The PDK used here is IHP SG13G2 with a modified .lib file: the timing, capacitance and power values were changed, while the .lef, .gds and wire RC files are unchanged. All results below are for the modified .lib, and differ from what the original PDK gives.

## src/rtl/gr_pkg.sv

```systemverilog
`default_nettype none
// ============================================================================
// Module      : gr_pkg
// Description : Shared constants for the gr0040 peripheral slice: interrupt
//               controller register map, default vector placement and a
//               small index-width helper.
// Revision    : 1.0 - initial release
// ============================================================================
package gr_pkg;

    // Interrupt controller register map (reg_ad values)
    localparam logic [1:0] INTC_ENABLE    = 2'd0;
    localparam logic [1:0] INTC_PENDING   = 2'd1;
    localparam logic [1:0] INTC_INSERVICE = 2'd2;
    localparam logic [1:0] INTC_SOFT      = 2'd3;

    // Default vector table placement
    localparam logic [15:0] GR_VEC_BASE   = 16'h0020;
    localparam logic [15:0] GR_VEC_STRIDE = 16'h0004;

    // Width of an index into an n-entry vector; never narrower than one bit.
    function automatic int gr_idx_w(input int n);
        return (n > 1) ? $clog2(n) : 1;
    endfunction

endpackage : gr_pkg
`default_nettype wire

```

## src/rtl/gr_prio_enc.sv

```systemverilog
`default_nettype none
// ============================================================================
// Module      : gr_prio_enc
// Description : Lowest-index-wins priority encoder. Reports whether any
//               request bit is set and the index of the lowest one set.
//               Index reads 0 when no bit is set.
// Revision    : 1.0 - initial release
// ============================================================================
module gr_prio_enc
    import gr_pkg::*;
#(
    parameter int N  = 8,
    parameter int IW = gr_idx_w(N)
) (
    input  logic [N-1:0]  i_req,
    output logic          o_valid,
    output logic [IW-1:0] o_idx
);

    // Scan from the top so the lowest set bit is the last (winning) write
    always_comb begin
        o_idx = '0;
        for (int i = N - 1; i >= 0; i--) begin
            if (i_req[i]) begin
                o_idx = IW'(i);
            end
        end
    end

    assign o_valid = |i_req;

endmodule : gr_prio_enc
`default_nettype wire

```

## src/rtl/gr_intc.sv

```systemverilog
`default_nettype none
// ============================================================================
// Module      : gr_intc
// Description : Vectored interrupt controller for the gr0040 core. Collects
//               NIRQ level/edge sources, masks them with ENABLE, picks the
//               lowest-index request, issues irq_take/irq_vector and tracks
//               in-service state retired by iret_detected.
//               Build option: define GR_INTC_NEST_EN to allow a higher
//               priority source to pre-empt one already in service; without
//               it at most one interrupt is in service at a time.
// Revision    : 1.0 - initial release
// ============================================================================
module gr_intc
    import gr_pkg::*;
#(
    parameter int          NIRQ       = 8,
    parameter logic [15:0] EDGE       = 16'h0000,
    parameter logic [15:0] VEC_BASE   = GR_VEC_BASE,
    parameter logic [15:0] VEC_STRIDE = GR_VEC_STRIDE
) (
    input  logic            clk,
    input  logic            rst,
    input  logic [NIRQ-1:0] irq_in,
    input  logic            int_en,
    input  logic            iret_detected,
    output logic            irq_take,
    output logic [15:0]     irq_vector,
    input  logic            reg_sel,
    input  logic            reg_we,
    input  logic [1:0]      reg_ad,
    input  logic [15:0]     reg_wdata,
    output logic [15:0]     reg_rdata
);

    localparam int              c_idx_w = gr_idx_w(NIRQ);
    localparam logic [NIRQ-1:0] c_edge  = EDGE[NIRQ-1:0];

    // Architectural state
    logic [NIRQ-1:0]    r_en;
    logic [NIRQ-1:0]    r_pend;
    logic [NIRQ-1:0]    r_insvc;
    logic [NIRQ-1:0]    r_irq_q;
    logic               r_req_v;
    logic [c_idx_w-1:0] r_req_id;

    // Combinational helpers
    logic               w_cand_v;
    logic [c_idx_w-1:0] w_cand_id;
    logic               w_ins_v;
    logic [c_idx_w-1:0] w_ins_id;
    logic               w_elig;
    logic               w_take;
    logic [NIRQ-1:0]    w_take_oh;
    logic [NIRQ-1:0]    w_ins_oh;
    logic [NIRQ-1:0]    w_wdata;
    logic               w_wr_en;
    logic               w_wr_pend;
    logic               w_wr_soft;
    logic [NIRQ-1:0]    w_pend_set;
    logic [NIRQ-1:0]    w_pend_clr;
    logic [NIRQ-1:0]    w_pend_nxt;
    logic [NIRQ-1:0]    w_ins_nxt;
    logic [15:0]        w_id16;
    logic               w_unused_wdata;

    // Request candidate: lowest enabled pending source
    gr_prio_enc #(.N(NIRQ), .IW(c_idx_w)) u_req_enc (
        .i_req   (r_pend & r_en),
        .o_valid (w_cand_v),
        .o_idx   (w_cand_id)
    );

    // Highest-priority source currently in service
    gr_prio_enc #(.N(NIRQ), .IW(c_idx_w)) u_ins_enc (
        .i_req   (r_insvc),
        .o_valid (w_ins_v),
        .o_idx   (w_ins_id)
    );

`ifdef GR_INTC_NEST_EN
    // Pre-empt only with a strictly higher-priority (lower-index) source
    assign w_elig = ~w_ins_v | (r_req_id < w_ins_id);
`else
    // Single level: nothing may be taken while anything is in service
    assign w_elig = ~w_ins_v;
`endif

    assign w_take     = r_req_v & int_en & ~rst & w_elig;
    assign irq_take   = w_take;
    assign w_id16     = 16'(r_req_id);
    assign irq_vector = w_take ? (VEC_BASE + w_id16 * VEC_STRIDE) : 16'h0000;

    assign w_wdata   = reg_wdata[NIRQ-1:0];
    assign w_wr_en   = reg_sel & reg_we & (reg_ad == INTC_ENABLE);
    assign w_wr_pend = reg_sel & reg_we & (reg_ad == INTC_PENDING);
    assign w_wr_soft = reg_sel & reg_we & (reg_ad == INTC_SOFT);

    // Bits of the write bus above NIRQ are ignored by every register
    assign w_unused_wdata = ^reg_wdata;

    // One-hot decodes of the taken source and the source being retired
    always_comb begin
        w_take_oh = '0;
        w_ins_oh  = '0;
        if (w_take) begin
            w_take_oh[r_req_id] = 1'b1;
        end
        if (iret_detected && w_ins_v) begin
            w_ins_oh[w_ins_id] = 1'b1;
        end
    end

    // Next pending: edge sources latch (set beats clear), level sources follow irq_in
    always_comb begin
        w_pend_set = (irq_in & ~r_irq_q) | (w_wr_soft ? w_wdata : '0);
        w_pend_clr = w_take_oh | (w_wr_pend ? w_wdata : '0);
        w_pend_nxt = (c_edge & ((r_pend & ~w_pend_clr) | w_pend_set))
                   | (~c_edge & irq_in);
    end

    // Next in-service: retire on iret before marking the newly taken source
    always_comb begin
        w_ins_nxt = (r_insvc & ~w_ins_oh) | w_take_oh;
    end

    // State registers; a take suppresses the request for the following cycle
    always_ff @(posedge clk) begin
        if (rst) begin
            r_en     <= '0;
            r_pend   <= '0;
            r_insvc  <= '0;
            r_irq_q  <= '0;
            r_req_v  <= 1'b0;
            r_req_id <= '0;
        end else begin
            if (w_wr_en) begin
                r_en <= w_wdata;
            end
            r_pend   <= w_pend_nxt;
            r_insvc  <= w_ins_nxt;
            r_irq_q  <= irq_in;
            r_req_v  <= w_take ? 1'b0 : w_cand_v;
            r_req_id <= w_cand_id;
        end
    end

    // Register read mux; unused upper bits read as zero, SOFT reads zero
    always_comb begin
        reg_rdata = 16'h0000;
        case (reg_ad)
            INTC_ENABLE:    reg_rdata[NIRQ-1:0] = r_en;
            INTC_PENDING:   reg_rdata[NIRQ-1:0] = r_pend;
            INTC_INSERVICE: reg_rdata[NIRQ-1:0] = r_insvc;
            default:        reg_rdata = 16'h0000;
        endcase
    end

endmodule : gr_intc
`default_nettype wire

```

## config.mk

```make
export PLATFORM = ihp-sg13g2
export DESIGN_NAME = gr_intc
export DESIGN_NICKNAME = d
export VERILOG_FILES = /design/src/rtl/gr_pkg.sv /design/src/rtl/gr_prio_enc.sv /design/src/rtl/gr_intc.sv
export SDC_FILE = /design/constraint.sdc
export NUM_CORES = 1
export LEC_CHECK = 0
export BUFFER_PORTS_ARGS = -buffer_cell sg13g2_buf_2
export CAP_MARGIN = 20
export CORE_MARGIN = 35
export CORE_UTILIZATION = 50
export CTS_CLUSTER_SIZE = 7
export DETAILED_ROUTE_END_ITERATION = 6
export LIB_FILES = /design/modified/sg13g2_stdcell_typ_1p20V_25C.lib
export PLACE_DENSITY = 0.85
export SETUP_SLACK_MARGIN = 0.1
export SLEW_MARGIN = 10
export SYNTH_ARGS = -nofsm -noshare
export SYNTH_HDL_FRONTEND = slang
export SYNTH_SLANG_ARGS = --single-unit
export TNS_END_PERCENT = 1
```

## constraint.sdc

```tcl
create_clock -name clk -period 0.9 [get_ports clk]
set_input_delay 0.135 -clock clk [delete_from_list [all_inputs] [get_ports clk]]
set_output_delay 0.135 -clock clk [all_outputs]
set_load 0.005 [all_outputs]
```

## ihp-sg13g2_excerpts/config.mk

```make
# Some lines of ihp-sg13g2/config.mk
# The design's config.mk overrides what is set with ?=.
export DONT_USE_CELLS += \
sg13g2_lgcp_1 \
sg13g2_sighold \
sg13g2_slgcp_1 \
sg13g2_dfrbp_2
export MIN_ROUTING_LAYER    ?= Metal2
export MAX_ROUTING_LAYER    ?= Metal5
```

## ihp-sg13g2_excerpts/tech.lef

```lef
# Some lines of ihp-sg13g2/lef/sg13g2_tech.lef
LAYER Metal2
  TYPE ROUTING ;
  DIRECTION VERTICAL ;
  PITCH 0.48 ;
  WIDTH 0.20 ;
END Metal2
LAYER Metal3
  TYPE ROUTING ;
  DIRECTION HORIZONTAL ;
  PITCH 0.42 ;
  WIDTH 0.20 ;
END Metal3
LAYER Metal4
  TYPE ROUTING ;
  DIRECTION VERTICAL ;
  PITCH 0.48 ;
  WIDTH 0.20 ;
END Metal4
LAYER Metal5
  TYPE ROUTING ;
  DIRECTION HORIZONTAL ;
  PITCH 0.42 ;
  WIDTH 0.20 ;
END Metal5
# Some lines of ihp-sg13g2/lef/sg13g2_stdcell.lef
SITE CoreSite
  CLASS CORE ;
  SIZE 0.48 BY 3.78 ;
END CoreSite
```

## ihp-sg13g2_excerpts/setRC.tcl

```tcl
# Some lines of ihp-sg13g2/setRC.tcl
# kohm/um and pF/um, for estimates until the routed wires are extracted.
set_layer_rc -layer Metal2 -resistance 2.53519E-03 -capacitance 1.69121E-04
set_layer_rc -layer Metal3 -resistance 1.54329E-03 -capacitance 1.82832E-04
set_layer_rc -layer Metal4 -resistance 6.31424E-04 -capacitance 1.66454E-04
set_layer_rc -layer Metal5 -resistance 6.84051E-04 -capacitance 8.57431E-05
set_wire_rc -signal -resistance 2.07259E-03 -capacitance 1.73072E-04
set_wire_rc -clock -resistance 2.48603E-03 -capacitance 1.44812E-04
```

## ihp-sg13g2_excerpts/modified/cells.lib

```liberty
/* modified .lib (not the original values) */
/* An excerpt, not the whole library; the values are the modified ones that the flow read. It holds,
   for a selection of cell families, the type with the most total area after synthesis of the first
   run. It also covers part of the worst setup path after layout of the first run. Some of that
   path's arcs have their delay table, with only the index points near the path's slews and loads.
   Where several tables fit an arc's edges, the slowest sets its delay; tables that set no delay on
   this path are left out. The other tables are samples, cut to their first index points. Everything
   else is left out. */
/* /design/modified/sg13g2_stdcell_typ_1p20V_25C.lib (modified) */
library (sg13g2_stdcell_typ_1p20V_25C) {
  delay_model : table_lookup;
  capacitive_load_unit (1,pf);
  leakage_power_unit : "1pW";
  time_unit : "1ns";
  voltage_unit : "1V";
  input_threshold_pct_fall : 50;
  input_threshold_pct_rise : 50;
  nom_voltage : 1.2;
  output_threshold_pct_fall : 50;
  output_threshold_pct_rise : 50;
  slew_lower_threshold_pct_fall : 20;
  slew_lower_threshold_pct_rise : 20;
  slew_upper_threshold_pct_fall : 80;
  slew_upper_threshold_pct_rise : 80;
  power_lut_template (POWER_7x7ds1) {
    variable_1 : input_transition_time;
    variable_2 : total_output_net_capacitance;
  }
  lu_table_template (TIMING_DELAY_7x7ds1) {
    variable_1 : input_net_transition;
    variable_2 : total_output_net_capacitance;
  }
  power_lut_template (passive_POWER_7x1ds1) {
    variable_1 : input_transition_time;
  }
  cell (sg13g2_a21oi_1) {
    area : 9.072;
    cell_leakage_power : 176.295;
    pin (Y) {
      direction : "output";
      function : "!((A1*A2)+B1)";
      timing () {
        related_pin : "A1";
        timing_sense : negative_unate;
        timing_type : combinational;
        cell_rise (TIMING_DELAY_7x7ds1) {
          index_1 ("0.0186, 0.0966, 0.174");
          index_2 ("0.001, 0.0234");
          values ( \
            "0.0286152, 0.109009", \
            "0.0443152, 0.128809", \
            "0.0529093, 0.145456" \
          );
        }
      }
    }
    pin (A1) {
      direction : "input";
      capacitance : 0.00274267;
      rise_capacitance : 0.00271719;
      fall_capacitance : 0.00276815;
    }
    pin (A2) {
      direction : "input";
      capacitance : 0.00277504;
      rise_capacitance : 0.0028172;
      fall_capacitance : 0.00273288;
    }
    pin (B1) {
      direction : "input";
      capacitance : 0.00261924;
      rise_capacitance : 0.00268341;
      fall_capacitance : 0.00255509;
    }
  }
  cell (sg13g2_and2_1) {
    area : 9.072;
    cell_leakage_power : 148.619;
    pin (X) {
      direction : "output";
      function : "(A*B)";
      timing () {
        related_pin : "A";
        timing_sense : positive_unate;
        timing_type : combinational;
        cell_rise (TIMING_DELAY_7x7ds1) {
          index_1 ("0.0186, 0.0966");
          index_2 ("0.001, 0.0234, 0.039");
          values ( \
            "0.0616567, 0.125626, 0.16627", \
            "0.0915931, 0.156468, 0.197041" \
          );
        }
      }
    }
    pin (A) {
      direction : "input";
      capacitance : 0.00213575;
      rise_capacitance : 0.00213727;
      fall_capacitance : 0.00213422;
    }
    pin (B) {
      direction : "input";
      capacitance : 0.00213034;
      rise_capacitance : 0.00217518;
      fall_capacitance : 0.0020855;
    }
  }
  cell (sg13g2_buf_1) {
    area : 7.2576;
    cell_leakage_power : 193.055;
    pin (X) {
      direction : "output";
      function : "A";
      timing () {
        related_pin : "A";
        timing_sense : positive_unate;
        timing_type : combinational;
        cell_rise (TIMING_DELAY_7x7ds1) {
          index_1 ("0.0186, 0.0966, 0.174");
          index_2 ("0.001, 0.0234");
          values ( \
            "0.0497009, 0.115315", \
            "0.0829743, 0.149228", \
            "0.103788, 0.170779" \
          );
        }
      }
      internal_power () {
        related_pin : "A";
        rise_power (POWER_7x7ds1) {
          index_1 ("0.0186, 0.0966, 0.174");
          index_2 ("0.001, 0.0234, 0.039");
          values ( \
            "0.00302864, 0.00324594, 0.00324036", \
            "0.00288482, 0.00306293, 0.00310363", \
            "0.00290495, 0.00303561, 0.00304018" \
          );
        }
      }
    }
    pin (A) {
      direction : "input";
      capacitance : 0.00169754;
      rise_capacitance : 0.00171955;
      fall_capacitance : 0.00167554;
    }
  }
  cell (sg13g2_buf_2) {
    area : 9.072;
    pin (X) {
      direction : "output";
      function : "A";
      timing () {
        related_pin : "A";
        timing_sense : positive_unate;
        timing_type : combinational;
        cell_rise (TIMING_DELAY_7x7ds1) {
          index_1 ("0.0186, 0.0966");
          index_2 ("0.001, 0.0468");
          values ( \
            "0.0560683, 0.126202", \
            "0.0935084, 0.164723" \
          );
        }
      }
    }
    pin (A) {
      direction : "input";
      capacitance : 0.00196444;
      rise_capacitance : 0.00199725;
      fall_capacitance : 0.00193164;
    }
  }
  cell (sg13g2_dfrbpq_1) {
    area : 48.9888;
    cell_leakage_power : 811.72;
    pin (Q) {
      direction : "output";
      function : "IQ";
    }
    pin (CLK) {
      direction : "input";
      capacitance : 0.00232653;
      rise_capacitance : 0.00249425;
      fall_capacitance : 0.00213085;
      internal_power () {
        rise_power (passive_POWER_7x1ds1) {
          index_1 ("0.0186, 0.0966");
          values ( \
            "0.0086165, 0.00831519" \
          );
        }
      }
    }
    pin (D) {
      direction : "input";
      capacitance : 0.00119248;
      rise_capacitance : 0.00118401;
      fall_capacitance : 0.00120096;
    }
    pin (RESET_B) {
      direction : "input";
      capacitance : 0.00427279;
      rise_capacitance : 0.00428114;
      fall_capacitance : 0.00426584;
    }
    ff (IQ,IQN) {
      clear : "RESET_B'";
      clocked_on : "CLK";
      next_state : "D";
    }
  }
  cell (sg13g2_dfrbpq_2) {
    area : 50.8032;
    pin (Q) {
      direction : "output";
      function : "IQ";
      timing () {
        related_pin : "CLK";
        timing_sense : non_unate;
        timing_type : rising_edge;
        cell_fall (TIMING_DELAY_7x7ds1) {
          index_1 ("0.0186, 0.0966");
          index_2 ("0.001, 0.0468, 0.078");
          values ( \
            "0.100078, 0.137501, 0.158537", \
            "0.122624, 0.160004, 0.181063" \
          );
        }
      }
    }
    pin (CLK) {
      direction : "input";
      capacitance : 0.00233441;
      rise_capacitance : 0.00250242;
      fall_capacitance : 0.0021384;
    }
    pin (D) {
      direction : "input";
      capacitance : 0.00119556;
      rise_capacitance : 0.0011872;
      fall_capacitance : 0.00120392;
    }
    pin (RESET_B) {
      direction : "input";
      capacitance : 0.0043098;
      rise_capacitance : 0.00431851;
      fall_capacitance : 0.00430256;
    }
    ff (IQ,IQN) {
      clear : "RESET_B'";
      clocked_on : "CLK";
      next_state : "D";
    }
  }
  cell (sg13g2_inv_1) {
    area : 5.4432;
    cell_leakage_power : 111.516;
    pin (Y) {
      direction : "output";
      function : "!(A)";
      timing () {
        related_pin : "A";
        timing_sense : negative_unate;
        timing_type : combinational;
        cell_rise (TIMING_DELAY_7x7ds1) {
          index_1 ("0.0186, 0.0966");
          index_2 ("0.001, 0.0234");
          values ( \
            "0.0131614, 0.054334", \
            "0.0254934, 0.0815226" \
          );
        }
      }
    }
    pin (A) {
      direction : "input";
      capacitance : 0.00275275;
      rise_capacitance : 0.00280243;
      fall_capacitance : 0.00270308;
    }
  }
  cell (sg13g2_nand2_1) {
    area : 7.2576;
    cell_leakage_power : 148.679;
    pin (Y) {
      direction : "output";
      function : "!(A*B)";
    }
    pin (A) {
      direction : "input";
      capacitance : 0.00236646;
      rise_capacitance : 0.00240066;
      fall_capacitance : 0.00233226;
    }
    pin (B) {
      direction : "input";
      capacitance : 0.00244206;
      rise_capacitance : 0.00253874;
      fall_capacitance : 0.00234536;
    }
  }
  cell (sg13g2_nand3_1) {
    area : 9.072;
    pin (Y) {
      direction : "output";
      function : "!(A*B*C)";
      timing () {
        related_pin : "A";
        timing_sense : negative_unate;
        timing_type : combinational;
        cell_fall (TIMING_DELAY_7x7ds1) {
          index_1 ("0.0186, 0.0966");
          index_2 ("0.001, 0.0234");
          values ( \
            "0.0250399, 0.102739", \
            "0.0395697, 0.123736" \
          );
        }
      }
    }
    pin (A) {
      direction : "input";
      capacitance : 0.00236141;
      rise_capacitance : 0.00239091;
      fall_capacitance : 0.00233192;
    }
    pin (B) {
      direction : "input";
      capacitance : 0.00246778;
      rise_capacitance : 0.00255423;
      fall_capacitance : 0.00238134;
    }
    pin (C) {
      direction : "input";
      capacitance : 0.00244292;
      rise_capacitance : 0.00254221;
      fall_capacitance : 0.00234363;
    }
  }
  cell (sg13g2_nor2b_1) {
    area : 9.072;
    cell_leakage_power : 263.121;
    pin (Y) {
      direction : "output";
      function : "!(A+!B_N)";
      internal_power () {
        related_pin : "B_N";
        rise_power (POWER_7x7ds1) {
          index_1 ("0.0186, 0.0966, 0.174");
          index_2 ("0.001, 0.0234, 0.039");
          values ( \
            "0.00414755, 0.00430654, 0.00429519", \
            "0.00405284, 0.00425635, 0.0043454", \
            "0.00402114, 0.00420806, 0.00421455" \
          );
        }
      }
    }
    pin (A) {
      direction : "input";
      capacitance : 0.00263113;
      rise_capacitance : 0.00269764;
      fall_capacitance : 0.00256462;
    }
    pin (B_N) {
      direction : "input";
      capacitance : 0.00203934;
      rise_capacitance : 0.00206652;
      fall_capacitance : 0.00201217;
    }
  }
  cell (sg13g2_nor4_2) {
    area : 21.7728;
    pin (Y) {
      direction : "output";
      function : "!(A+B+C+D)";
      timing () {
        related_pin : "A";
        timing_sense : negative_unate;
        timing_type : combinational;
        cell_rise (TIMING_DELAY_7x7ds1) {
          index_1 ("0.0186, 0.0966, 0.174");
          index_2 ("0.001, 0.0468");
          values ( \
            "0.082291, 0.285724", \
            "0.101128, 0.304969", \
            "0.113452, 0.319424" \
          );
        }
      }
    }
    pin (A) {
      direction : "input";
      capacitance : 0.00518299;
      rise_capacitance : 0.00512312;
      fall_capacitance : 0.00524286;
    }
    pin (B) {
      direction : "input";
      capacitance : 0.00514544;
      rise_capacitance : 0.00512983;
      fall_capacitance : 0.00516105;
    }
    pin (C) {
      direction : "input";
      capacitance : 0.00510485;
      rise_capacitance : 0.00513014;
      fall_capacitance : 0.00507957;
    }
    pin (D) {
      direction : "input";
      capacitance : 0.00498057;
      rise_capacitance : 0.00514681;
      fall_capacitance : 0.00481433;
    }
  }
  cell (sg13g2_o21ai_1) {
    area : 9.072;
    cell_leakage_power : 170.964;
    pin (Y) {
      direction : "output";
      function : "!((A1+A2)*B1)";
      timing () {
        related_pin : "A2";
        timing_sense : negative_unate;
        timing_type : combinational;
        cell_rise (TIMING_DELAY_7x7ds1) {
          index_1 ("0.0186, 0.0966");
          index_2 ("0.001, 0.0234, 0.039");
          values ( \
            "0.043278, 0.160109, 0.239565", \
            "0.0650441, 0.186474, 0.26619" \
          );
        }
      }
      timing () {
        related_pin : "B1";
        timing_sense : negative_unate;
        timing_type : combinational;
        when : "(!A1 * A2)";
        cell_fall (TIMING_DELAY_7x7ds1) {
          index_1 ("0.0186, 0.0966");
          index_2 ("0.001, 0.0234");
          values ( \
            "0.0225941, 0.0928115", \
            "0.0379758, 0.12203" \
          );
        }
      }
    }
    pin (A1) {
      direction : "input";
      capacitance : 0.00236009;
      rise_capacitance : 0.00242493;
      fall_capacitance : 0.00229524;
    }
    pin (A2) {
      direction : "input";
      capacitance : 0.00233842;
      rise_capacitance : 0.00246928;
      fall_capacitance : 0.00220756;
    }
    pin (B1) {
      direction : "input";
      capacitance : 0.00224674;
      rise_capacitance : 0.00230973;
      fall_capacitance : 0.00218375;
    }
  }
  cell (sg13g2_or2_1) {
    area : 9.072;
    cell_leakage_power : 164.3;
    pin (X) {
      direction : "output";
      function : "(A+B)";
      timing () {
        related_pin : "A";
        timing_sense : positive_unate;
        timing_type : combinational;
        cell_rise (TIMING_DELAY_7x7ds1) {
          index_1 ("0.0186, 0.0966");
          index_2 ("0.001, 0.0234, 0.039");
          values ( \
            "0.0411477, 0.0893089, 0.121015", \
            "0.0682772, 0.11682, 0.148565" \
          );
        }
      }
    }
    pin (A) {
      direction : "input";
      capacitance : 0.00222187;
      rise_capacitance : 0.00221337;
      fall_capacitance : 0.00223037;
    }
    pin (B) {
      direction : "input";
      capacitance : 0.00206741;
      rise_capacitance : 0.00211406;
      fall_capacitance : 0.00202074;
    }
  }
  cell (sg13g2_tiehi) {
    area : 7.2576;
    cell_leakage_power : 116.713;
    pin (L_HI) {
      direction : "output";
      function : "1";
    }
  }
}
```

The following results are with the modified .lib, not the original.
* After elaboration in Yosys (flattened, before gate mapping) *
Cells that the tools add are included.

word-level totals
  register bits after elaboration = 28
  latch bits = 0
  bits in writable memories = 0
  memory bits (read-only) = 0
  output and inout bits = 33
  memories = 0

cells by class
  add/subtract/negate cells = 1
  $mul = 0
  divide/modulo/power cells = 0
  magnitude comparators = 4
  equality and inequality tests = 2
  shift operators = 0
  multiplexer cells = 23
  bitwise logic cells = 11
  reductions and logical operators = 10

operators with widths
  cell                                                                           number
  3-bit 2-to-1 mux                                                               12
  8-bit case mux with 3 select lines                                             1
  8-bit AND                                                                      2
  8-bit 2-to-1 mux                                                               2
  8-bit OR reduction                                                             2
  3-bit by 4-bit less-than comparator with 1-bit output (second input constant)  2
  8-bit NOT                                                                      1
  8-bit bitwise OR                                                               1
  6-bit by 5-bit adder with 7-bit output (first input constant)                  1
  7-bit 2-to-1 mux                                                               1
  1-bit demux with 3-bit select                                                  2
  3-bit by 1-bit >= comparator with 1-bit output (second input constant)         2
  1-bit AND                                                                      5
  5-bit OR reduction                                                             1
  2-bit 2-to-1 mux                                                               2
  2-bit OR reduction                                                             2
  1-bit logical AND                                                              3
  1-bit 2-to-1 mux                                                               3
  3-bit OR reduction                                                             1
  2-bit by 1-bit == test with 1-bit output (second input constant)               1
  2-bit == test (second input constant)                                          1
  2-bit zero test                                                                1
  1-bit NOT                                                                      2

* Longest topological paths before layout *
Gate-level depths: netlist of the first run.

  depth in word-level cells = 16
  mapped depth = 6

* Cells and area by module *
From an unflattened synthesis of the first run, not the netlist that was laid out.

second synthesis, totals
  cells, all modules = 215
  area total of the unflattened synthesis = 3091.7 um^2

by module, submodules not included
  module       times used  cells an instance  area an instance (um^2)  seq. area each (um^2)
  gr_intc      1           183                2776.0                   1371.7
  gr_prio_enc  2           16                 157.9                    0.0

* Worst setup path after synthesis of the first run *
No wires, ideal clock.

  path kind = reg2out
  start point = reg r_insvc[4]
  end point = out irq_vector[2]
  arrival time = 0.680 ns
  setup slack = 0.085 ns
  cell stages (with the launch flop) = 7
  path buffers = 2
  cell sequence = dfrbpq_1 nor4_2 and4_1 buf_8 and2_1 buf_8 and2_1

on the way
  word-level cells in the longest chain between the ends = 4

ends and longest elaborated chain
  element                 RTL line           text
  start, declared         gr_intc.sv:41      logic [NIRQ-1:0] r_insvc;
  start signal, assigned  gr_intc.sv:140     r_insvc <= w_ins_nxt;
  8-bit OR reduction      gr_prio_enc.sv:30  assign o_valid = |i_req;
  1-bit NOT               gr_intc.sv:85      assign w_elig = ~w_ins_v;
  1-bit AND               gr_intc.sv:88      assign w_take = r_req_v & int_en & ~rst & w_elig;
  via irq_take            gr_intc.sv:26      output logic irq_take,
  7-bit 2-to-1 mux        gr_intc.sv:91      assign irq_vector = w_take ? (VEC_BASE + w_id16 * VEC_STRIDE) : 16'h0000;
  end, declared           gr_intc.sv:27      output logic [15:0] irq_vector,

The timed path passes the listed nets, and every way through them passes these cells.

* Worst setup path after layout of the first run *
  start point = reg r_insvc[5]
  end point = reg r_insvc[7]

on the way
  word-level cells in the longest chain between the ends = 14
  elaborated cells on any way between the ends = 20
  those cells by class = order compare: 2; mux: 10; bitwise: 5; reduce/logical: 3

ends and longest elaborated chain
  element                                                                                                                                               RTL line           text
  3-bit 2-to-1 mux (6 in series)                                                                                                                        gr_prio_enc.sv:24  if (i_req[i]) begin
  3-bit by 4-bit less-than comparator with 1-bit output (not written as such) / 3-bit by 1-bit >= comparator with 1-bit output (equally long branches)  gr_intc.sv:109     w_ins_oh[w_ins_id] = 1'b1;
  1-bit logical AND (not written as such)                                                                                                               gr_intc.sv:109
  1-bit 2-to-1 mux (not written as such)                                                                                                                gr_intc.sv:109
  1-bit demux with 3-bit select                                                                                                                         gr_intc.sv:109
  8-bit 2-to-1 mux                                                                                                                                      gr_intc.sv:108     if (iret_detected && w_ins_v) begin
  8-bit NOT                                                                                                                                             gr_intc.sv:123     w_ins_nxt = (r_insvc & ~w_ins_oh) | w_take_oh;
  8-bit AND                                                                                                                                             gr_intc.sv:123
  8-bit bitwise OR *                                                                                                                                    gr_intc.sv:123

Mark *: on every way between the ends. The rest lies on a longest branch, timed or not.
A chain may end at the register's enable or synchronous reset.

* Cells and area after synthesis of the first run, for the excerpt's cell types *
cells by type
  cell type         number  total area (um^2)
  dfrbpq_1          28      1371.7
  nor2b_1           21      190.5
  buf_1             26      188.7
  o21ai_1           20      181.4
  nand2_1           23      166.9
  a21oi_1           18      163.3
  and2_1            7       63.5
  nand3_1           3       27.2
  nor4_2            1       21.8
  inv_1             2       10.9
  buf_2             1       9.1
  or2_1             1       9.1
  tiehi             1       7.3
  other types (12)  39      435.3
  all cells         191     2846.6

* Worst setup path after layout of the first run, arc by arc *
Loads are pin plus wire capacitance. Wire resistance can move a delay away from a plain table lookup.

start of the path
  path kind = reg2reg
  launch clock arrival = 0.1864 ns

arc by arc
  cell type  timing arc  edge in and out  wire delay to the input (ns)  input transition (ns)  load capacitance (pF)  arc delay (ns)
  dfrbpq_2   CLK -> Q    rise -> fall     0.0000                        0.0468                 0.0101                 0.1156
  nor4_2     A -> Y      fall -> rise     0.0002                        0.0175                 0.0061                 0.1046
  buf_1      A -> X      rise -> rise     0.0000                        0.0828                 0.0038                 0.0855
  buf_1      A -> X      rise -> rise     0.0000                        0.0278                 0.0025                 0.0580
  buf_1      A -> X      rise -> rise     0.0000                        0.0207                 0.0046                 0.0611
  buf_1      A -> X      rise -> rise     0.0001                        0.0282                 0.0059                 0.0682
  buf_2      A -> X      rise -> rise     0.0001                        0.0334                 0.0090                 0.0754
  buf_2      A -> X      rise -> rise     0.0002                        0.0301                 0.0104                 0.0760
  buf_2      A -> X      rise -> rise     0.0002                        0.0326                 0.0117                 0.0792
  buf_2      A -> X      rise -> rise     0.0003                        0.0350                 0.0042                 0.0688
  buf_1      A -> X      rise -> rise     0.0000                        0.0214                 0.0039                 0.0595
  nand3_1    A -> Y      rise -> fall     0.0000                        0.0258                 0.0101                 0.0581
  o21ai_1    A2 -> Y     fall -> rise     0.0002                        0.0601                 0.0037                 0.0694
  o21ai_1    B1 -> Y     rise -> fall     0.0000                        0.0574                 0.0046                 0.0425

end of the path
  arrival time = 1.2097 ns
  data required time = 1.0197 ns
  setup slack = -0.1900 ns

The following results are with the modified .lib, not the original.
==> results.py, run 1 <==
metrics = {
    "run_status": {
        "status": "complete, but fails checks",
        "violations": "negative setup slack",
    },
    "die": {
        "die_w_um": 145,
        "nWellTaps": 0,
        "coreArea_um2": 5410,
        "start_util_pct": 52.6,
        "die_area_um2": 21200,
        "row_count": 19,
        "ioPinCount": 65,
        "die_y_um": 145,
    },
    "synthesis": {
        "synth_top_area_cell": "dfrbpq_1",
        "ys_types": 25,
        "synth_top_area_share_pct": 48.2,
        "synthCells": 191,
        "synth.avg_cell_area_um2": 14.9,
        "netlist_top_cells_area": "dfrbpq_1 (48%), nor2b_1 (6.7%), buf_1 (6.6%)",
        "synth_ff_type": "dfrbpq_1",
        "synth_warnings": 1,
        "synth-seq-cells": 28,
        "yosysSeqAreaShare_pct": 48.2,
        "netlist_area_um2": 2850,
    },
    "sta": {
        "slew_violations": 0,
        "setup_slack_ns": -0.190,
        "post-route-period-util_pct": 121,
        "holdWs_ns": 0.0640,
        "fmax_mhz": 917,
        "rsz0062_at_grt": "yes",
        "finClkSkew_ns": 0.00310,
        "max-slew-margin-rel_pct": 91.1,
        "hold_viol_final": 0,
        "worst_pin_slew_ns": 0.223,
        "period_minus_slack_ns": 1.09,
        "setup_viol": 7,
        "drv_fanout": 0,
    },
    "clock_tree": {
        "cts.sinks": 28,
        "ctsLongestPathBuffers": 2,
        "cts_tree": "done",
        "htreeDepth": 2,
        "cts_buffers": 5,
        "root_buffer": "buf_4",
        "clk_latency_ns": 0.19,
        "clk_pin_slew_worst_paths_ns": 0.05,
        "ctsHoldBuffers": 0,
    },
    "power": {
        "powerDensity_nw_per_um2": 516,
        "vdd_drop_max_uv": 4630,
        "power.leakage_nw": 247,
    },
    "critical_path": {
        "startpoint": "r_insvc[5]$_SDFF_PP0_",
        "crit_path_frequent_cell": "buf_1",
        "crit_fanout": 2,
        "cp_slowest_cell": "dfrbpq_2",
        "endpoint_kind": "flip-flop",
        "rr_startpoint": "r_insvc[5]$_SDFF_PP0_",
        "ff2ff_setup_slack_ns": -0.19,
        "path_cells": "nor4_2, buf_1, buf_1, buf_1, buf_1, buf_2, buf_2, buf_2, buf_2, buf_1, nand3_1, o21ai_1, o21ai_1",
        "crit_path_end": "r_insvc[7]$_SDFF_PP0_",
        "critPathLaunchType": "flip-flop",
        "rr_worst_depth": 13,
        "cp.required_ns": 1.02,
        "cpPeakStageDelay_ns": 0.12,
        "arrival_ns": 1.21,
        "r2r-end": "r_insvc[7]$_SDFF_PP0_",
        "worstSetupPathType": "flip-flop to flip-flop",
    },
    "place": {
        "port_buffers": 36,
        "gp_congestion": 0.528,
        "place_inst": 254,
        "place_area_um2": 3330,
        "dpl.hpwl_mm": 5.48,
    },
    "final_layout": {
        "final_layout_size_suffix_gt1_share_pct": 19.9,
        "num-nets-final": 306,
        "n_fill_cell": 306,
        "final_area_um2": 3520,
        "stdcell_count": 272,
        "area_delta_synth_final_pct": 23.5,
        "diodes": 0,
    },
    "detailed_routing": {
        "drt_iter0_markers": 106,
        "wire_per_inst_um": 24.3,
        "antenna_left": 0,
        "drc": 0,
        "vias": 1400,
        "firstDrtPassIters": 4,
        "drt_wl_total_mm": 6.62,
        "viasPerCell": 5.15,
    },
    "grt": {
        "antenna_found_initial": 0,
        "grt_pass1_vias": 1375,
        "grtUsageTotal_pct": 4.26,
        "grt_pass1_wl_mm": 9.86,
        "grt_max_degree": 9,
        "grt.overflow.total": 0,
    },
    "min_path": {
        "min-delay-path-class": "primary input to flip-flop",
    },
    "job": {
        "drv_cap": 0,
    },
}
## cell type report
cell class / count / area, um^2 / share of cell area [%]
Inverter: 2 / 10.9 / 0.310
Sequential cell: 28 / 1380 / 39.2
Timing Repair Buffer: 60 / 513 / 14.6
Multi-Input combinational cell: 129 / 1190 / 33.9
Tie cell: 48 / 348 / 9.91
Clock buffer: 5 / 72.6 / 2.06
## per-stage QoR
stage / setup WS, ns / setup TNS [ns] / utilization, % / total power [W]
detailed placement: 0.0592 / 0 / 61.5 / 0.00149
global placement: 0.0819 / 0 / 61.5 / 0.00148
CTS: -0.107 / -0.542 / 64.8 / 0.00182
global route: -0.251 / -1.12 / 65.0 / 0.00189
finish: -0.190 / -0.784 / 65.0 / 0.00181
floorplan: 0.105 / 0 / - / 0.00145
## power by group
part           internal, W  total (W)  switching (W)
Combinational    0.0000510   0.000135      0.0000843
Clock             0.000109   0.000331       0.000222
Sequential         0.00133    0.00135      0.0000140
## kinds of logic after synthesis
kind of cell / share of synthesized area [%]
buffers and inverters: 9.50
other: 0.510
AND/OR/NAND/NOR: 26.7
flip-flops: 48.2
AO/OA/AOI/OAI: 15.1
## Yosys cell counts (2+ instances only)
library cell	instances
nor3_1	4
a22oi_1	4
dfrbpq_1	28
a21oi_1	18
buf_8	2
nand3_1	3
a221oi_1	2
inv_1	2
nand3b_1	7
nor2_1	3
and2_1	7
nand2b_1	12
nand2_1	23
o21ai_1	20
nor2b_1	21
buf_1	26
## cell usage in the layout, fill, tap and decap left out, drive strengths merged
cell type	count
nor2	3
o21ai	20
nor3	4
nor4	1
tielo	20
nand3	3
a22oi	4
nor2b	21
and4	1
a21oi	18
nand3b	7
nand4	1
or2	1
buf	65
inv	2
a221oi	2
nand2b	12
tiehi	28
nand2	23
a21o	1
and2	7
dfrbpq	28
## how the worst min path moves through the flow
stage / startpoint / cells past startpoint / slack [ns] / end
after floorplan: r_pend[1]$_SDFF_PP0_ / 1 / 0.16 / r_req_id[1]$_SDFF_PP0_
after global placement: r_en[4]$_SDFFE_PP0P_ / 2 / 0.18 / r_en[4]$_SDFFE_PP0P_
after detailed placement: r_en[4]$_SDFFE_PP0P_ / 2 / 0.18 / r_en[4]$_SDFFE_PP0P_
after CTS: irq_in[1] / 2 / 0.06 / r_pend[1]$_SDFF_PP0_
after global routing: irq_in[1] / 2 / 0.05 / r_pend[1]$_SDFF_PP0_
final: irq_in[7] / 2 / 0.06 / r_pend[7]$_SDFF_PP0_
## layer usage
metal / up-vias / routed length, um / global-route usage [%]
Metal2: 579 / 3770 / 11.4
Metal4: 0 / 286 / 0
Metal5: - / 0 / 0
Metal3: 63 / 2560 / 6.17
Metal1: 758 / - / -
## critical path: cells and delay by family (launching register included)
kind | cells | cell delay [ns]
buffers and inverters | 9 | 0.65
AOI/OAI and AO/OA | 2 | 0.11
DFF | 1 | 0.12
and+or+nand+nor | 2 | 0.16
## sequential cells by signal (all words and copies together) (netlist names)
register  flops
r_insvc       8
r_req_v       1
r_pend        8
r_req_id      3
r_en          8
## what timing repair did
action                                  CTS  global route
resized for setup                         5             6
endpoints found under the setup margin    5             9
pin swaps                                 5             1
setup buffers                            13             0
hold endpoints to repair                  0             0
gates cloned                              0             0
No activity file was read; power rests on OpenSTA's default activity.
==> run 2, diff against run 1 <==
- PLACE_DENSITY: 0.85 -> 0.81
The following results are with the modified .lib, not the original.
==> results.py, run 2 (synthesized netlist as in run 1, its figures left out) <==
metrics = {
    "run_status": {
        "status": "complete, but fails checks",
        "violations": "negative setup slack",
    },
    "final_layout": {
        "final_layout_size_suffix_gt1_share_pct": 19.6,
        "n_fill_cell": 281,
        "multi_input_area_um2": 1200,
        "regArea_um2": 1380,
        "num-nets-final": 309,
        "largestRegisters": "r_en (8), r_insvc (8), r_pend (8)",
        "diodes": 0,
        "final_cell_mix": "buf_2 (41), tiehi (28), dfrbpq_1 (24), nand2_1 (23)",
        "utilization_pct": 65.7,
        "stdcell_count": 275,
        "area_delta_synth_final_pct": 24.9,
        "final_common_cell": "buf_2",
        "final_area_um2": 3550,
    },
    "die": {
        "die_area_um2": 21200,
        "start_util_pct": 52.6,
        "die_w_um": 145,
        "nWellTaps": 0,
        "die_y_um": 145,
        "coreArea_um2": 5410,
        "ioPinCount": 65,
        "row_count": 19,
    },
    "sta": {
        "worst_pin_slew_ns": 0.183,
        "setup_viol": 7,
        "holdWs_ns": 0.0652,
        "fmax_mhz": 927,
        "drv_fanout": 0,
        "setup_slack_ns": -0.179,
        "finClkSkew_ns": 0.00334,
        "rsz0062_at_grt": "yes",
        "period_minus_slack_ns": 1.08,
        "hold_viol_final": 0,
        "final.setup.tns_ns": -0.857,
        "post-route-period-util_pct": 120,
        "slew_violations": 0,
        "max-slew-margin-rel_pct": 92.7,
    },
    "critical_path": {
        "arrival_ns": 1.20,
        "startpoint": "r_insvc[4]$_SDFF_PP0_",
        "crit_fanout": 3,
        "worstSetupPathType": "flip-flop to flip-flop",
        "critPathLaunchType": "flip-flop",
        "endpoint_kind": "flip-flop",
        "cp.required_ns": 1.02,
        "rr_startpoint": "r_insvc[4]$_SDFF_PP0_",
    },
    "grt": {
        "antenna_found_initial": 0,
        "grtUsageTotal_pct": 4.17,
        "grt_pass1_vias": 1324,
        "grt_pass1_wl_mm": 9.54,
        "grt.overflow.total": 0,
        "grt_max_degree": 9,
    },
    "place": {
        "dpl.hpwl_mm": 5.43,
        "port_buffers": 36,
        "place_inst": 255,
        "gp_congestion": 0.504,
        "place_area_um2": 3330,
    },
    "clock_tree": {
        "root_buffer": "buf_4",
        "clk_pin_slew_worst_paths_ns": 0.04,
        "cts_tree": "done",
        "htreeDepth": 2,
        "ctsLongestPathBuffers": 2,
        "clk_latency_ns": 0.18,
        "cts_buffers": 5,
        "cts.sinks": 28,
    },
    "job": {
        "drv_cap": 0,
    },
    "detailed_routing": {
        "firstDrtPassIters": 4,
        "wire_per_inst_um": 24.9,
        "drt_iter0_markers": 68,
        "drt_wl_total_mm": 6.84,
        "viasPerCell": 5.17,
        "vias": 1422,
        "drc": 0,
        "antenna_left": 0,
    },
    "min_path": {
        "hold_start": "reg_wdata[6]",
        "min-delay-path-class": "primary input to flip-flop",
    },
    "power": {
        "power.leakage_nw": 249,
        "vdd_drop_max_uv": 9550,
        "powerDensity_nw_per_um2": 508,
    },
}
run 2: layer usage:
metal	wire (um)	up-vias	GRT usage [%]
Metal5	0	-	0
Metal4	360	0	0.124
Metal3	2530	51	5.84
Metal2	3950	606	11.3
Metal1	-	765	-
run 2: final cells by class:
cell class	count	share of cell area, %
tie	48	9.80
multi-input combinational	129	33.6
timing repair buffer	63	15.4
sequential	28	38.8
inverter	2	0.306
clock buffer	5	2.04
run 2: report_power, final:
| group | total [W] | internal (W) | switching, W |
|---|---|---|---|
| clock network | 0.000319 | 0.000108 | 0.000210 |
| logic | 0.000138 | 0.0000534 | 0.0000848 |
| registers | 0.00135 | 0.00133 | 0.0000141 |
run 2: repair_timing:
action	CTS	global route
cloned	0	0
endpoints found under the hold margin	0	0
setup endpoints to repair	5	13
setup buffers	13	2
pin swaps	6	8
hold buffers	0	0
resized for setup	5	8
run 2: worst paths after layout:
kind | endpoint | slack (ns) | depth (start not counted)
setup / recovery | r_insvc[7]$_SDFF_PP0_ | -0.18 | 13
hold / removal | r_en[6]$_SDFFE_PP0P_ | 0.07 | 3
setup reg to reg | r_insvc[7]$_SDFF_PP0_ | -0.18 | 13
hold reg to reg | r_en[5]$_SDFFE_PP0P_ | 0.18 | 2
run 2: worst max-delay path, stage by stage, from the launching register on:
cell and delay (ns):
dfrbpq_2 0.12, nor4_2 0.12, buf_1 0.09, buf_1 0.06, buf_1 0.06, buf_1 0.06, buf_1 0.07, buf_2 0.08
buf_2 0.07, buf_2 0.07, buf_2 0.06, nand3_1 0.05, o21ai_1 0.08, o21ai_1 0.03
run 2: per-stage QoR:
stage / setup WS, ns / total power [W]
after detailed placement: 0.0757 / 0.00149
after floorplan: 0.105 / 0.00145
after global placement: 0.0843 / 0.00148
after global routing: -0.214 / 0.00188
final: -0.179 / 0.00181
after CTS: -0.0846 / 0.00181
==> run 3, diff against run 2 <==
- RECOVER_POWER: not set -> 25
The following results are with the modified .lib, not the original.
==> results.py, run 3 (synthesized netlist as in run 1, its figures left out) <==
metrics = {
    "place": {
        "place_area_um2": 3330,
        "port_buffers": 36,
        "gp_congestion": 0.504,
        "dpl.hpwl_mm": 5.43,
    },
    "final_layout": {
        "final_cell_mix": "buf_2 (39), tiehi (28), dfrbpq_1 (24), nand2_1 (23), buf_1 (23)",
        "final_layout_size_suffix_gt1_share_pct": 18.9,
        "final_area_um2": 3550,
        "utilization_pct": 65.6,
        "diodes": 0,
        "num-nets-final": 309,
        "area_delta_synth_final_pct": 24.7,
        "final_common_cell": "buf_2",
        "largestRegisters": "r_en (8), r_insvc (8), r_pend (8)",
    },
    "die": {
        "ioPinCount": 65,
        "die_w_um": 145,
        "coreArea_um2": 5410,
        "die_y_um": 145,
        "row_count": 19,
        "start_util_pct": 52.6,
        "die_area_um2": 21200,
        "nWellTaps": 0,
    },
    "critical_path": {
        "worstSetupPathType": "flip-flop to flip-flop",
        "path_cells": "nor4_2, buf_1, buf_1, buf_1, buf_1, buf_1, buf_2, buf_2, buf_2, buf_2, nand3_1, o21ai_1, o21ai_1",
        "r2r-end": "r_insvc[7]$_SDFF_PP0_",
        "cpPeakStageDelay_ns": 0.12,
        "rr_startpoint": "r_insvc[4]$_SDFF_PP0_",
        "arrival_ns": 1.20,
        "crit_fanout": 3,
        "crit_path_frequent_cell": "buf_1",
        "critPathLaunchType": "flip-flop",
        "endpoint_kind": "flip-flop",
        "cp.required_ns": 1.02,
        "rr_worst_depth": 13,
        "ff2ff_setup_slack_ns": -0.18,
        "cp_slowest_cell": "dfrbpq_2",
    },
    "clock_tree": {
        "cts_buffers": 5,
        "clk_pin_slew_worst_paths_ns": 0.04,
        "cts.sinks": 28,
        "root_buffer": "buf_4",
        "htreeDepth": 2,
        "cts_tree": "done",
        "clk_latency_ns": 0.18,
        "ctsHoldBuffers": 0,
        "ctsLongestPathBuffers": 2,
    },
    "grt": {
        "antenna_found_initial": 0,
        "grt_max_degree": 9,
        "grt_pass1_wl_mm": 9.54,
        "grtUsageTotal_pct": 4.17,
        "grt.overflow.total": 0,
        "grt_pass1_vias": 1324,
    },
    "sta": {
        "hold_viol_final": 0,
        "finClkSkew_ns": 0.00321,
        "post-route-period-util_pct": 120,
        "worst_pin_slew_ns": 0.183,
        "setup_slack_ns": -0.182,
        "max-slew-margin-rel_pct": 92.7,
        "slew_violations": 0,
        "period_minus_slack_ns": 1.08,
        "drv_fanout": 0,
        "rsz0062_at_grt": "yes",
        "fmax_mhz": 924,
        "holdWs_ns": 0.0653,
        "setup_viol": 7,
    },
    "power": {
        "vdd_drop_max_uv": 9540,
        "power.total_w": 0.00180,
        "powerDensity_nw_per_um2": 508,
        "power.leakage_nw": 250,
    },
    "run_status": {
        "status": "complete, but fails checks",
        "violations": "negative setup slack",
    },
    "detailed_routing": {
        "vias": 1423,
        "firstDrtPassIters": 4,
        "wire_per_inst_um": 24.9,
        "drc": 0,
        "drt_iter0_markers": 76,
        "viasPerCell": 5.17,
        "antenna_left": 0,
        "drt_wl_total_mm": 6.85,
    },
    "job": {
        "drv_cap": 0,
    },
    "min_path": {
        "hold_start": "reg_wdata[6]",
        "holdPathEnd": "r_en[6]$_SDFFE_PP0P_",
        "min-delay-path-class": "primary input to flip-flop",
        "holdPathStages": 3,
    },
}
[run 3: layout make-up]
| type | count | area [um^2] |
|---|---|---|
| flip-flops and latches | 28 | 1380 |
| tie cells | 48 | 348 |
| inverters | 2 | 10.9 |
| clock buffers | 5 | 72.6 |
| repair buffers | 63 | 544 |
| multi-input cells | 129 | 1200 |
| fillers | 281 | 1860 |
[run 3: per-stage QoR]
stage                     setup TNS [ns]  cells  worst slack, ns
after detailed placement               0    255           0.0757
after CTS                         -0.374    273          -0.0846
final                             -0.866    275           -0.182
after global routing               -1.18    275           -0.214
after global placement                 0    255           0.0843
after floorplan                        0    237            0.105
[run 3: where the power goes]
part | internal [W] | switching, W | total (W)
combinational | 0.0000529 | 0.0000849 | 0.000138
clock | 0.000108 | 0.000210 | 0.000319
sequential | 0.00133 | 0.0000141 | 0.00135
[run 3: worst max path at each step]
| stage | depth (start not counted) | slack (ns) | end | start |
|---|---|---|---|---|
| global route | 13 | -0.21 | r_insvc[7]$_SDFF_PP0_ | r_insvc[4]$_SDFF_PP0_ |
| floorplan | 6 | 0.11 | irq_vector[2] | r_insvc[4]$_SDFF_PP0_ |
| detailed placement | 5 | 0.08 | irq_vector[2] | r_insvc[4]$_SDFF_PP0_ |
| global placement | 5 | 0.08 | irq_vector[4] | r_insvc[4]$_SDFF_PP0_ |
| finish | 13 | -0.18 | r_insvc[7]$_SDFF_PP0_ | r_insvc[4]$_SDFF_PP0_ |
| CTS | 5 | -0.08 | irq_vector[2] | r_insvc[5]$_SDFF_PP0_ |
[run 3: what timing repair did]
| action | in CTS | in global routing |
|---|---|---|
| gates resized for setup | 5 | 8 |
| pin swaps | 6 | 8 |
| setup buffers | 13 | 2 |
| endpoints found under the setup margin | 5 | 13 |
[run 3: per-layer routing]
layer,global-route usage (%),share of wire (%),wire length [um]
Metal3,5.84,37,2540
Metal5,0,0,0
Metal2,11.3,58,3950
Metal4,0.124,5.2,354
[run 3: worst max-delay path, delay by kind of cell (launching register included)]
family	cells	cell delay [ns]
flip-flops	1	0.12
AND/OR/NAND/NOR	2	0.17
buffers and inverters	9	0.62
AO/OA/AOI/OAI	2	0.11
